$ cat src/rtl/redmule_tile_tcdm_arbiter_pkg.sv
// Shared definitions for the tile TCDM arbiter: requester index and default sizing.
package redmule_tile_tcdm_arbiter_pkg;

  typedef enum logic {
    ARB_CORE = 1'b0,
    ARB_HWPE = 1'b1
  } arb_req_e;

  localparam int unsigned DEF_AW        = 32;
  localparam int unsigned DEF_DW        = 32;
  localparam int unsigned DEF_MAX_STALL = 7;
  localparam int unsigned DEF_N_OUTSTD  = 4;

endpackage

$ cat src/rtl/redmule_tile_tcdm_arbiter_owner_fifo.sv
// 1-bit-wide synchronous FIFO recording the owner (1=core) of each in-flight TCDM request.
module redmule_tile_owner_fifo #(
  parameter int unsigned DEPTH = 4
) (
  input  logic clk_i,
  input  logic rst_i,
  input  logic push_i,
  input  logic data_i,
  input  logic pop_i,
  output logic data_o,
  output logic full_o,
  output logic empty_o
);

  localparam int unsigned PW = $clog2(DEPTH);
  localparam logic [PW:0] PTR_ONE = {{PW{1'b0}}, 1'b1};

  logic [PW:0]      r_wptr;
  logic [PW:0]      r_rptr;
  logic [DEPTH-1:0] r_mem;
  logic             w_push;
  logic             w_pop;

  // Extra wrap bit distinguishes full from empty when the indices coincide.
  assign full_o  = (r_wptr[PW] != r_rptr[PW]) && (r_wptr[PW-1:0] == r_rptr[PW-1:0]);
  assign empty_o = (r_wptr == r_rptr);
  assign data_o  = r_mem[r_rptr[PW-1:0]];

  assign w_push = push_i & ~full_o;
  assign w_pop  = pop_i & ~empty_o;

  always_ff @(posedge clk_i) begin
    if (rst_i) begin
      r_wptr <= '0;
      r_rptr <= '0;
      r_mem  <= '0;
    end else begin
      if (w_push) begin
        r_mem[r_wptr[PW-1:0]] <= data_i;
        r_wptr                <= r_wptr + PTR_ONE;
      end
      if (w_pop) begin
        r_rptr <= r_rptr + PTR_ONE;
      end
    end
  end

endmodule

$ cat src/rtl/redmule_tile_tcdm_arbiter.sv
// Shares one TCDM port between the core data path and RedMulE: combinational grant,
// in-order response routing via an owner FIFO, and a starvation bound on the non-default side.
module redmule_tile_tcdm_arbiter
  import redmule_tile_tcdm_arbiter_pkg::*;
#(
  parameter int unsigned AW        = DEF_AW,
  parameter int unsigned DW        = DEF_DW,
  parameter int unsigned MAX_STALL = DEF_MAX_STALL,
  parameter int unsigned N_OUTSTD  = DEF_N_OUTSTD
) (
  input  logic            clk_i,
  input  logic            rst_i,
  input  logic            core_prio_i,

  input  logic            core_req_i,
  output logic            core_gnt_o,
  input  logic [AW-1:0]   core_add_i,
  input  logic            core_wen_i,
  input  logic [DW/8-1:0] core_be_i,
  input  logic [DW-1:0]   core_data_i,
  output logic            core_r_valid_o,
  output logic [DW-1:0]   core_r_data_o,

  input  logic            hwpe_req_i,
  output logic            hwpe_gnt_o,
  input  logic [AW-1:0]   hwpe_add_i,
  input  logic            hwpe_wen_i,
  input  logic [DW/8-1:0] hwpe_be_i,
  input  logic [DW-1:0]   hwpe_data_i,
  output logic            hwpe_r_valid_o,
  output logic [DW-1:0]   hwpe_r_data_o,

  output logic            mem_req_o,
  input  logic            mem_gnt_i,
  output logic [AW-1:0]   mem_add_o,
  output logic            mem_wen_o,
  output logic [DW/8-1:0] mem_be_o,
  output logic [DW-1:0]   mem_data_o,
  input  logic            mem_r_valid_i,
  input  logic [DW-1:0]   mem_r_data_i,

  output logic            stall_core_o,
  output logic            err_o
);

  localparam int unsigned CW = $clog2(MAX_STALL + 1);
  localparam logic [CW-1:0] CNT_MAX = CW'(MAX_STALL);
  localparam logic [CW-1:0] CNT_ONE = {{(CW-1){1'b0}}, 1'b1};

  logic [CW-1:0] r_cnt;
  logic          r_prio;
  logic          r_err;

  arb_req_e w_win;
  arb_req_e w_def;
  arb_req_e w_nodef;
  logic     w_run;
  logic     w_both;
  logic     w_ovr;
  logic     w_hs;
  logic     w_full;
  logic     w_empty;
  logic     w_head;
  logic     w_pop;
  logic     w_nd_req;
  logic     w_nd_gnt;
  logic     w_d_gnt;

  assign w_run   = ~rst_i;
  assign w_def   = core_prio_i ? ARB_CORE : ARB_HWPE;
  assign w_nodef = core_prio_i ? ARB_HWPE : ARB_CORE;
  assign w_both  = core_req_i & hwpe_req_i;
  assign w_ovr   = w_both & (r_cnt == CNT_MAX);

  always_comb begin
    w_win = ARB_CORE;
    if (hwpe_req_i && !core_req_i) begin
      w_win = ARB_HWPE;
    end else if (w_both) begin
      w_win = w_ovr ? w_nodef : w_def;
    end
  end

  // Registered full only: a same-cycle pop does not free a slot for a new request.
  assign mem_req_o  = w_run & (core_req_i | hwpe_req_i) & ~w_full;
  assign w_hs       = mem_req_o & mem_gnt_i;
  assign core_gnt_o = w_hs & (w_win == ARB_CORE);
  assign hwpe_gnt_o = w_hs & (w_win == ARB_HWPE);

  assign mem_add_o  = (w_win == ARB_CORE) ? core_add_i  : hwpe_add_i;
  assign mem_wen_o  = (w_win == ARB_CORE) ? core_wen_i  : hwpe_wen_i;
  assign mem_be_o   = (w_win == ARB_CORE) ? core_be_i   : hwpe_be_i;
  assign mem_data_o = (w_win == ARB_CORE) ? core_data_i : hwpe_data_i;

  assign w_pop          = w_run & mem_r_valid_i & ~w_empty;
  assign core_r_valid_o = w_pop & w_head;
  assign hwpe_r_valid_o = w_pop & ~w_head;
  assign core_r_data_o  = w_run ? mem_r_data_i : '0;
  assign hwpe_r_data_o  = w_run ? mem_r_data_i : '0;

  assign stall_core_o = w_run & w_ovr & (w_nodef == ARB_CORE);
  assign err_o        = w_run & r_err;

  redmule_tile_owner_fifo #(
    .DEPTH (N_OUTSTD)
  ) i_owner_fifo (
    .clk_i   (clk_i),
    .rst_i   (rst_i),
    .push_i  (w_hs),
    .data_i  (w_win == ARB_CORE),
    .pop_i   (w_pop),
    .data_o  (w_head),
    .full_o  (w_full),
    .empty_o (w_empty)
  );

  assign w_nd_req = core_prio_i ? hwpe_req_i : core_req_i;
  assign w_nd_gnt = core_prio_i ? hwpe_gnt_o : core_gnt_o;
  assign w_d_gnt  = core_prio_i ? core_gnt_o : hwpe_gnt_o;

  always_ff @(posedge clk_i) begin
    r_prio <= core_prio_i;
    if (rst_i) begin
      r_cnt <= '0;
      r_err <= 1'b0;
    end else begin
      if (core_prio_i != r_prio) begin
        r_cnt <= '0;
      end else if (!w_nd_req || w_nd_gnt) begin
        r_cnt <= '0;
      end else if (w_d_gnt && (r_cnt != CNT_MAX)) begin
        r_cnt <= r_cnt + CNT_ONE;
      end
      if (mem_r_valid_i && w_empty) begin
        r_err <= 1'b1;
      end
    end
  end

endmodule

$ cat config.mk
export PLATFORM = asap7
export DESIGN_NAME = redmule_tile_tcdm_arbiter
export DESIGN_NICKNAME = d
export VERILOG_FILES = /design/src/rtl/redmule_tile_tcdm_arbiter_pkg.sv /design/src/rtl/redmule_tile_tcdm_arbiter_owner_fifo.sv /design/src/rtl/redmule_tile_tcdm_arbiter.sv
export SDC_FILE = /design/constraint.sdc
export NUM_CORES = 1
export LEC_CHECK = 0
export BUFFER_PORTS_ARGS = -buffer_cell BUFx4_ASAP7_75t_R
export CORE_UTILIZATION = 32
export CORNER = BC
export DETAILED_ROUTE_END_ITERATION = 16
export PLACE_DENSITY = 0.82
export REMOVE_ABC_BUFFERS = 1
export SYNTH_ARGS = -nofsm -noshare
export SYNTH_HDL_FRONTEND = slang
export SYNTH_SLANG_ARGS = --single-unit
$ cat constraint.sdc
# times in ps, capacitances in fF
create_clock -name clk_i -period 176 [get_ports clk_i]
set_input_delay 17.6 -clock clk_i [delete_from_list [all_inputs] [get_ports clk_i]]
set_output_delay 17.6 -clock clk_i [all_outputs]
set_load 10 [all_outputs]
# Word level (Yosys, flattened, before mapping)
# Index checks and enable logic that the tools add are counted.
[word_totals]
ff_bits = 15
word_cells = 68
[op_classes]
addsub = 3
magnitude_cmp = 3
n_eq_ne = 6
muxes = 18
n_bitwise = 23
n_reduce_logical = 9
[ops]
columns = ["op", "count"]
rows = [
  ["$mux W32", 3],
  ["$and A1 B1 Y1", 16],
  ["$mux W1", 11],
  ["$add A3 B1 Y3 const B", 3],
  ["$lt A2 B3 Y1 const B", 2],
  ["$not A1 Y1", 6],
  ["$logic_and A1 B1 Y1", 5],
  ["$bwmux W4", 1],
  ["$mux W4", 1],
  ["$eq A3 B3 Y1", 1],
  ["$eq A3 B3 Y1 const B", 1],
  ["$ne A3 B3 Y1 const B", 1],
  ["$reduce_or A3 Y1", 1],
  ["$bmux W1 S2", 1],
  ["$demux W1 S2", 1],
  ["$eq A2 B2 Y1", 1],
  ["$ge A2 B1 Y1 const B", 1],
  ["$logic_not A1 Y1", 2],
  ["$ne A1 B1 Y1", 2],
  ["$logic_or A1 B1 Y1", 1],
  ["$or A1 B1 Y1", 1],
]

# Longest topological paths before layout
# Gate-level depths: netlist of run 1.
[logic_depth]
word_depth = 10
mapped_depth = 7

# Cells and area by module
# A second synthesis of run 1 with hierarchy kept.
[unflattened]
cells_unflattened = 345
hier_area_um2 = 33.767
[by_module_without_submodules]
columns = ["module", "n_inst", "cells_each", "area_per_inst_um2", "seq_area_each_um2"]
rows = [
  ["redmule_tile_tcdm_arbiter", 1, 274, 24.596, 1.458],
  ["redmule_tile_owner_fifo", 1, 71, 9.171, 2.916],
]

# Worst setup path after synthesis of run 1
# OpenSTA, ideal clock, no wires.
[synth_timing]
path_kind = "register -> output"
startpoint = "reg r_cnt[0]"
endpoint = "out mem_add_o[0]"
t_arrival_ps = 203.4
t_required_ps = 158.4
slack_ps = -45.0
stages_incl_launch_ff = 8
n_path_buf = 2
path_cell_list = "DFFHQNx1 -> OR3x2 -> XOR2x2 -> OA21x2 -> BUFx6f -> BUFx3 -> AND2x2 -> AO21x1"
[synth_between]
elab_chain_len = 6
[synth_lines]
columns = ["element", "line", "source"]
rows = [
  ["start, declared", "redmule_tile_tcdm_arbiter.sv:50", "logic [CW-1:0] r_cnt;"],
  ["start signal, assigned", "redmule_tile_tcdm_arbiter.sv:132", "r_cnt <= r_cnt + CNT_ONE;"],
  ["$eq A3 B3 Y1", "redmule_tile_tcdm_arbiter.sv:73", "assign w_ovr = w_both & (r_cnt == CNT_MAX);"],
  ["$and A1 B1 Y1", "redmule_tile_tcdm_arbiter.sv:73", ""],
  ["$mux W1", "redmule_tile_tcdm_arbiter.sv:80", "w_win = w_ovr ? w_nodef : w_def;"],
  ["$mux W1", "redmule_tile_tcdm_arbiter.sv:79", "end else if (w_both) begin"],
  ["$mux W1", "redmule_tile_tcdm_arbiter.sv:77", "if (hwpe_req_i && !core_req_i) begin"],
  ["$mux W32", "redmule_tile_tcdm_arbiter.sv:90", "assign mem_add_o = (w_win == ARB_CORE) ? core_add_i : hwpe_add_i;"],
  ["end, declared", "redmule_tile_tcdm_arbiter.sv:35", "output logic [AW-1:0] mem_add_o,"],
]
# Every way passes these cells.

# Worst setup path in the final report of run 1
[layout_timing]
startpoint = "reg r_cnt[1]"
endpoint = "out mem_add_o[20]"
# The elaborated chain is that of the path after synthesis.

==> metrics.csv, run 1 <==
stage;metric;value;unit
timing;Fmax achieved;3968;MHz
drt;Routed wire per std cell;2.178;um
critical_path;Worst EP required;158;ps
critical_path;R2R Setup Slk;-19;ps
critical_path;R2R depth;7;
timing;hold slack;5.324;ps
timing;unrepaired setup endpoints after global routing;true;
critical_path;CP endpoint;mem_add_o[20];
placed_design;pre-CTS setup slack;-35.24;ps
placed_design;IO buf count;316;
floorplanning;Die H;12.09;um
timing;final slew viol count;0;
timing;final worst slack;-76.05;ps
run;Max-Cap Viols;0;
global_route;largest net degree at the start of global routing;42;
clock_tree;CTS Buf Count;3;
timing;Final setup viols;83;
critical_path;worst setup path start;r_cnt[1];
timing;final worst path period share;143.2;%
timing;Hold Vio Cnt, Final;0;
global_route;global-route wire length before repair;2265;um
yosys;most frequent cells after synthesis;AND2x2, AO21x1, BUFx2;
critical_path;Crit Path Max Fanout;38;
drt;via density per instance;6.040;
global_route;vias in the first global route;4183;
critical_path;Worst Path Arrival;234;ps
yosys;top_reg_cell synth;DFFHQNx1;
drt;First-pass DRT Iterations;2;
global_route;GR Util All Layers;12.04;%
run_status;failing checks;setup timing;
drt;Antenna Violating Nets Remaining;0;
finish;final core occ;69.56;%
yosys;Syn Inst Count;329;
clock_tree;CTS tree;done;
floorplanning;row cnt;37;
yosys;Mapped Area;32.60;um^2
floorplanning;Initial Util;32.49;%
critical_path;Critical Path End Type;output pin;
drt;Routed WL;1538;um
finish;filler cell count in the final layout;496;
clock_tree;Root Driver;BUFx2;
critical_path;Reg-to-Reg End;i_owner_fifo.r_rptr[2];
yosys;yosys warns;1;
critical_path;critical path class;flop to output pin;
timing;skew final;2.625;ps
yosys;register area share after synthesis;13.42;%
yosys;Synth Area per Inst;0.09909;um^2
clock_tree;clk sink count;15;
power_and_ir_drop;Max VDD drop;5.259;mV
power_and_ir_drop;Pleak;53.83;nW
yosys;cell taking the most area after synthesis;AND2x2;
critical_path;Worst setup SP type;flop;
hold_path;Hold Path Class;primary input to flop;
clock_tree;Reg clk slew, reported paths;22;ps
yosys;post-synth top area share;29.25;%
finish;n_diodes;0;
timing;Tmin final;252.0;ps
critical_path;worst r2r src;i_owner_fifo.r_wptr[1];
global_route;GRT Residual Overflow;0;
drt;Vias;4264;
clock_tree;Max Root-Sink Buffers;2;
yosys;fraction of registers with async set/reset;0;%
timing;Worst-Margin Slew;68.19;ps
clock_tree;Clk Latency, worst-skew pair;33;ps
finish;share of post-route cells with drive strength above 1;80.06;%
power_and_ir_drop;Pwr per Cell Area;15590;nW/um^2
placed_design;Placer Congestion;0.6616;
finish;Area Growth Syn to Fin;114.1;%
placed_design;Post-DP HPWL;1293;um
finish;Reg area;4.374;um^2
floorplanning;Die Wd;12.09;um
yosys;Seq cells post-synth;15;
yosys;most common cell in the netlist;AND2x2;
placed_design;post-placement cell count;684;
yosys;Synth cell types;28;
timing;Rel. slew slack;78.69;%
finish;Final nets;810;
run_status;status;finished with violations;
floorplanning;Core Box Area;100.3;um^2
floorplanning;Die ar.;146.2;um^2
floorplanning;I/O pin total;317;
drt;Initial DRC Count;84;
finish;footprint of the multi-input gates;24.19;um^2
yosys;top cells by area, synth;AND2x2, AO21x1, DFFHQNx1;
finish;post-route non-filler standard cell count;706;
drt;# DRC;0;
clock_tree;htree depth;1;
-- per-layer routing --
| layer | vias up | track usage (%) | wire (um) |
|---|---|---|---|
| M1 | 1654 | - | - |
| M2 | 2030 | 23.48 | 500 |
| M3 | 448 | 21.25 | 615 |
| M4 | 132 | 8.889 | 273 |
| M5 | 0 | 6.288 | 149 |
| M6 | 0 | 0 | 0 |
| M7 | - | 0 | 0 |
-- report_power, final --
part | total (mW) | switching [mW] | leakage, nW | internal [mW]
Clock | 0.106 | 0.0449 | 0.359 | 0.0612
Sequential | 0.137 | 0.00297 | 2.45 | 0.134
Combinational | 0.845 | 0.449 | 51.0 | 0.397
-- worst min-delay path by stage --
stage,startpoint,to,slack (ps),cells past startpoint
floorplan,core_prio_i,r_prio,8,0
global placement,i_owner_fifo.r_mem[1],i_owner_fifo.r_mem[1],42,1
detailed placement,i_owner_fifo.r_mem[1],i_owner_fifo.r_mem[1],42,1
CTS,core_prio_i,r_prio,5,2
global route,core_prio_i,r_prio,4,2
finish,core_prio_i,r_prio,5,2
-- flip-flops by register name, summed over array words and instances, names as in the netlist --
| signal | flops |
|---|---|
| r_cnt | 3 |
| r_prio | 1 |
| i_owner_fifo.r_wptr | 3 |
| i_owner_fifo.r_rptr | 3 |
| r_err | 1 |
| i_owner_fifo.r_mem | 4 |
-- layout make-up --
| cell class | instances | share of cell area [%] |
|---|---|---|
| well taps | 74 | 3.092 |
| repair buffers | 354 | 54.27 |
| inverters | 17 | 1.065 |
| flip-flops and latches | 15 | 6.267 |
| multi-input cells | 242 | 34.66 |
| clock buffers | 4 | 0.6476 |
-- stage by stage --
stage               setup TNS (ps)  power [mW]  area, um^2
global route                 -5786       1.112       69.79
finish                       -5123       1.088       69.79
detailed placement           -2372      0.9359       64.85
CTS                          -5129       1.055       67.32
global placement             -2196      0.9333       64.85
floorplan                    -8607      0.6100       28.40
-- cells by family (layout without fill, tap and decap cells) --
logic type / Yosys count / count (layout) / share of synthesized area, %
flip-flops: 15 / 15 / 13.42
AND/OR/NAND/NOR: 141 / 141 / 39.18
XOR/XNOR: 10 / 10 / 4.919
buffers and inverters: 72 / 375 / 15.16
AO/OA/AOI/OAI: 91 / 91 / 27.33
-- what timing repair did --
action / CTS / global route
endpoints found under the setup margin: 82 / 83
gates resized for setup: 22 / 68
gates cloned: 4 / 0
pin swaps: 12 / 8
setup buffers: 10 / 7
hold buffers: 0 / 0
-- critical path, cell delays in order, from the launching register on --
cell and delay [ps]:
DFFHQNx1 40, OR3x2 28, XOR2x2 21, OA21x2 22, BUFx12f 20, AND2x2 20
AO21x1 16, BUFx4 25
-- layout by cell type (no fill, tap or decap), types with 8 or more instances in the layout --
master and count:
AND2x2 96, AND2x4 13, AO21x1 60, AO21x2 12, BUFx3 25, BUFx4 286
BUFx6f 35, DFFHQNx1 15, INVx1 17, OA211x2 8
(Power assumes the default switching activity.)
==> inputs of run 2 (changes only) <==
- PLACE_DENSITY: 0.82 -> 0.79
==> run 2 against run 1 <==
The run still ends with setup timing unresolved; via count grew 1.3%; combinational power is 4.6% higher; power grew 0.37%; sequential cell count is the same; clock skew is 0.70 ps lower; critical path type unchanged; critical endpoint is now mem_data_o[10].
==> metrics.csv, run 2 (synthesis results as in run 1) <==
stage;metric;value;unit
global_route;global-route wire length before repair;2208;um
global_route;largest net degree at the start of global routing;42;
floorplanning;row cnt;37;
timing;skew final;1.928;ps
timing;final worst path period share;138.3;%
critical_path;WP buf/inv;4;
timing;Fmax achieved;4108;MHz
placed_design;IO buf count;316;
hold_path;hold depth;2;
placed_design;pre-CTS setup slack;-32.85;ps
drt;# DRC;0;
run_status;failing checks;setup timing;
hold_path;hold_sp;core_prio_i;
critical_path;Levels on crit path;8;
finish;final core occ;71.77;%
critical_path;Worst EP required;158;ps
critical_path;worst setup path start;r_cnt[1];
power_and_ir_drop;Pleak;55.91;nW
timing;Hold Vio Cnt, Final;0;
clock_tree;CTS tree;done;
clock_tree;Clk Latency, worst-skew pair;31;ps
power_and_ir_drop;Max VDD drop;5.870;mV
drt;Vias;4320;
floorplanning;Die Wd;12.09;um
finish;Largest register FFs;4;
clock_tree;clk sink count;15;
power_and_ir_drop;Pwr per Cell Area;15170;nW/um^2
critical_path;Slowest cell on crit path;DFFHQNx1;
critical_path;Worst Path Arrival;226;ps
finish;Final nets;821;
hold_path;Hold Path Class;primary input to flop;
critical_path;Reg-to-Reg End;i_owner_fifo.r_mem[2];
floorplanning;Die ar.;146.2;um^2
placed_design;Post-DP HPWL;1302;um
critical_path;CP top delay family;buffers and inverters;
drt;Routed wire per std cell;2.192;um
critical_path;CP endpoint;mem_data_o[10];
timing;final slew viol count;0;
placed_design;dpl cell area;65.38;um^2
clock_tree;Max Root-Sink Buffers;2;
timing;final worst slack;-67.45;ps
drt;via density per instance;6.025;
finish;filler cell count in the final layout;482;
timing;unrepaired setup endpoints after global routing;true;
critical_path;Worst setup SP type;flop;
drt;Initial DRC Count;47;
floorplanning;Core Box Area;100.3;um^2
critical_path;Critical Path End Type;output pin;
global_route;vias in the first global route;4256;
finish;post-route cell area;72.01;um^2
floorplanning;Die H;12.09;um
timing;Final setup viols;83;
floorplanning;I/O pin total;317;
finish;n_diodes;0;
clock_tree;Reg clk slew, reported paths;20;ps
critical_path;worst r2r src;r_cnt[1];
finish;Biggest register;i_owner_fifo.r_mem;
critical_path;R2R depth;8;
critical_path;worst path cell trace;OR3x2 > XOR2x2 > BUFx3 > OAI21x1 > BUFx3 > BUFx6f > AO21x1 > BUFx6f;
timing;Rel. slew slack;77.43;%
clock_tree;htree depth;1;
timing;hold slack;7.313;ps
critical_path;critical path class;flop to output pin;
critical_path;Crit Path Max Fanout;8;
run;Max-Cap Viols;0;
drt;Routed WL;1572;um
run_status;status;finished with violations;
global_route;GR Util All Layers;11.73;%
drt;Antenna Violating Nets Remaining;0;
timing;Worst-Margin Slew;72.24;ps
finish;most frequent cells in the layout;BUFx4, AND2x2, BUFx6f, AO21x1, BUFx3;
clock_tree;Root Driver;BUFx2;
global_route;GRT Residual Overflow;0;
critical_path;crit-path max cell delay;40;ps
timing;Tmin final;243.4;ps
clock_tree;CTS Buf Count;3;
finish;share of post-route cells with drive strength above 1;80.25;%
timing;Fin Setup TNS;-4706;ps
clock_tree;Post-CTS Hold Buffers;0;
critical_path;R2R Setup Slk;-27;ps
floorplanning;Initial Util;32.49;%
finish;Area Growth Syn to Fin;120.9;%
drt;First-pass DRT Iterations;2;
placed_design;Placer Congestion;0.6294;
finish;most common cell after layout, fill and taps aside;BUFx4;
## run 2: layout make-up
type	instances	area, um^2	share of cell area, %
repair buffers	364	40.98	56.91
flip-flops and latches	15	4.374	6.074
clock buffers	4	0.2916	0.4049
well taps	74	2.158	2.997
inverters	17	0.7436	1.033
multi-input cells	243	23.46	32.58
## run 2: worst min path at each step
stage	end	slack [ps]
after global placement	i_owner_fifo.r_mem[1]	42
final	r_prio	7
after floorplan	r_prio	8
after global routing	r_prio	6
after detailed placement	i_owner_fifo.r_mem[1]	42
after CTS	r_prio	7
## run 2: stage by stage
step / total power, mW / std cells
detailed placement: 0.9399 / 690
floorplan: 0.6100 / 274
global route: 1.115 / 717
global placement: 0.9370 / 690
finish: 1.092 / 717
CTS: 1.060 / 701
## run 2: repair_timing
item                                    CTS  global route
resized for setup                       129            53
cloned                                    0            11
pin swaps                                 5            20
setup buffers                             7             6
endpoints found under the setup margin   80            82
## run 2: power breakdown
part	switching, mW	leakage (nW)	total, mW	internal [mW]
clock	0.0411	0.174	0.0714	0.0303
combinational	0.457	53.3	0.884	0.426
sequential	0.00304	2.45	0.137	0.134
## run 2: routing by layer
metal	track usage, %	wire length, um
M3	20.86	627
M7	0	0
M5	6.428	151
M4	10.43	309
M2	20.82	484
M6	0	0
## run 2: worst register-to-register path, delay by kind of cell, from the launching register on
family                 cells  stage delay (ps)
flip-flops                 1               40
AND/OR/NAND/NOR            2               55
AO/OA/AOI/OAI              2               35
XOR/XNOR                   1               27
buffers and inverters      3               47
==> inputs of run 3 (changes only) <==
- SKIP_LAST_GASP: default -> 1
==> run 3 against run 2 <==
The run still ends with setup timing unresolved; routed wire length grew 2.2%; sequential cell count stayed put; power grew 1.7%; clock-buffer cell count is the same; first-iteration DRC count rose by 38%; critical path type unchanged; largest cell class unchanged.
==> metrics.csv, run 3 (synthesis results as in run 1) <==
stage;metric;value;unit
critical_path;worst r2r src;r_cnt[1];
finish;Area Growth Syn to Fin;125.3;%
global_route;largest net degree at the start of global routing;42;
floorplanning;Die Wd;12.09;um
floorplanning;Die H;12.09;um
drt;Vias;4357;
critical_path;Worst EP required;158;ps
global_route;global-route wire length before repair;2179;um
timing;final worst slack;-67.78;ps
timing;Fin Setup TNS;-4779;ps
finish;post-route non-filler standard cell count;721;
critical_path;CP top delay family;buffers and inverters;
drt;Antenna Violating Nets Remaining;0;
finish;Largest register FFs;4;
critical_path;Worst setup SP type;flop;
drt;# DRC;0;
hold_path;hold depth;2;
clock_tree;CTS tree;done;
global_route;GR Util All Layers;11.54;%
finish;share of post-route cells with drive strength above 1;80.22;%
finish;n_diodes;0;
critical_path;Crit Path Max Fanout;6;
floorplanning;Die ar.;146.2;um^2
finish;filler cell count in the final layout;472;
timing;unrepaired setup endpoints after global routing;true;
critical_path;WP buf/inv;4;
timing;Tmin final;243.8;ps
timing;Worst-Margin Slew;72.00;ps
global_route;vias in the first global route;4224;
clock_tree;Root Driver;BUFx2;
finish;Final nets;825;
finish;Biggest register;i_owner_fifo.r_mem;
clock_tree;Reg clk slew, reported paths;20;ps
run;Max-Cap Viols;0;
critical_path;Reg-to-Reg End;i_owner_fifo.r_mem[2];
critical_path;crit-path max cell delay;40;ps
clock_tree;clk sink count;15;
placed_design;Placer Congestion;0.6294;
drt;Routed wire per std cell;2.227;um
critical_path;critical path class;flop to output pin;
critical_path;CP dominant cell by count;BUFx6f;
clock_tree;CTS Buf Count;3;
critical_path;Critical Path End Type;output pin;
power_and_ir_drop;Clock power frac;6.4;%
critical_path;R2R Setup Slk;-45;ps
timing;Rel. slew slack;77.50;%
global_route;GRT Residual Overflow;0;
run_status;failing checks;setup timing;
placed_design;post-placement cell count;690;
finish;most common cell after layout, fill and taps aside;BUFx4;
timing;Fmax achieved;4102;MHz
floorplanning;Initial Util;32.49;%
clock_tree;htree depth;1;
power_and_ir_drop;Pleak;57.76;nW
critical_path;Slowest cell on crit path;DFFHQNx1;
timing;Final setup viols;83;
timing;final slew viol count;0;
power_and_ir_drop;cell-internal power;0.6039;mW
power_and_ir_drop;Switching Share;45.61;%
run_status;status;finished with violations;
finish;most frequent cells in the layout;BUFx4, AND2x2, BUFx6f, AO21x1, BUFx3;
placed_design;IO buf count;316;
timing;Hold Vio Cnt, Final;0;
critical_path;R2R depth;9;
floorplanning;I/O pin total;317;
drt;via density per instance;6.043;
floorplanning;Core Box Area;100.3;um^2
power_and_ir_drop;Pwr Total;1.110;mW
power_and_ir_drop;Flop pwr share;12.3;%
drt;Routed WL;1606;um
timing;skew final;2.154;ps
drt;Initial DRC Count;65;
clock_tree;Clk Latency, worst-skew pair;32;ps
power_and_ir_drop;Max VDD drop;6.043;mV
power_and_ir_drop;NetSw;0.5064;mW
critical_path;worst path cell trace;OR3x2 > XOR2x2 > BUFx3 > OAI21x1 > BUFx6f > BUFx4f > AO21x2 > BUFx6f;
critical_path;worst setup path start;r_cnt[1];
power_and_ir_drop;power share of the combinational group;81.3;%
floorplanning;row cnt;37;
critical_path;Worst Path Arrival;226;ps
critical_path;CP endpoint;mem_data_o[22];
drt;First-pass DRT Iterations;3;
critical_path;Levels on crit path;8;
clock_tree;Max Root-Sink Buffers;2;
finish;final core occ;73.21;%
power_and_ir_drop;Pwr per Cell Area;15120;nW/um^2
placed_design;Post-DP HPWL;1302;um
timing;final worst path period share;138.5;%
hold_path;Hold Path Class;primary input to flop;
run 3: power groups by stage:
stage | clock network (mW) | registers (mW) | logic (mW)
after floorplan | 0 | 0.143 | 0.467
after global placement | 0 | 0.142 | 0.795
after detailed placement | 0 | 0.142 | 0.798
after CTS | 0.0718 | 0.137 | 0.804
after global routing | 0.0747 | 0.137 | 0.921
final | 0.0712 | 0.137 | 0.902
run 3: how the worst min path moves through the flow:
| stage | startpoint | to |
|---|---|---|
| 4_1_cts | core_prio_i | r_prio |
| 6_report | core_prio_i | r_prio |
| 3_5_place_dp | i_owner_fifo.r_mem[1] | i_owner_fifo.r_mem[1] |
| 5_1_grt | core_prio_i | r_prio |
| 3_3_place_gp | i_owner_fifo.r_mem[1] | i_owner_fifo.r_mem[1] |
| 2_1_floorplan | core_prio_i | r_prio |
run 3: final cells by class:
cell class | instances | area [um^2] | share of cell area [%]
well taps | 74 | 2.158 | 2.938
repair buffers | 368 | 42.38 | 57.70
inverters | 17 | 0.7436 | 1.012
multi-input cells | 243 | 23.50 | 32.00
flip-flops and latches | 15 | 4.374 | 5.955
clock buffers | 4 | 0.2916 | 0.3970
run 3: stage by stage:
step / instance area, um^2 / hold WS, ps / setup WS (ps)
after CTS: 66.57 / 6.673 / -70.25
after global placement: 65.38 / 42.21 / -31.58
after detailed placement: 65.38 / 41.71 / -32.85
final: 73.45 / 7.513 / -67.78
after floorplan: 28.40 / 8.402 / -116.3
after global routing: 73.45 / 6.656 / -74.19
run 3: layer usage:
| layer | routed length (um) | up-vias | GRT usage (%) |
|---|---|---|---|
| M3 | 644 | 460 | 20.21 |
| M1 | - | 1687 | - |
| M6 | 0 | 0 | 0 |
| M7 | 0 | - | 0 |
| M4 | 310 | 140 | 10.35 |
| M2 | 501 | 2070 | 20.72 |
| M5 | 150 | 0 | 6.344 |
run 3: timing repair:
item | CTS | global route
pin swaps | 3 | 23
setup buffers | 7 | 7
setup endpoints to repair | 80 | 82
hold buffers | 0 | 0
hold endpoints to repair | 0 | 0
gates cloned | 0 | 14
resized for setup | 10 | 193
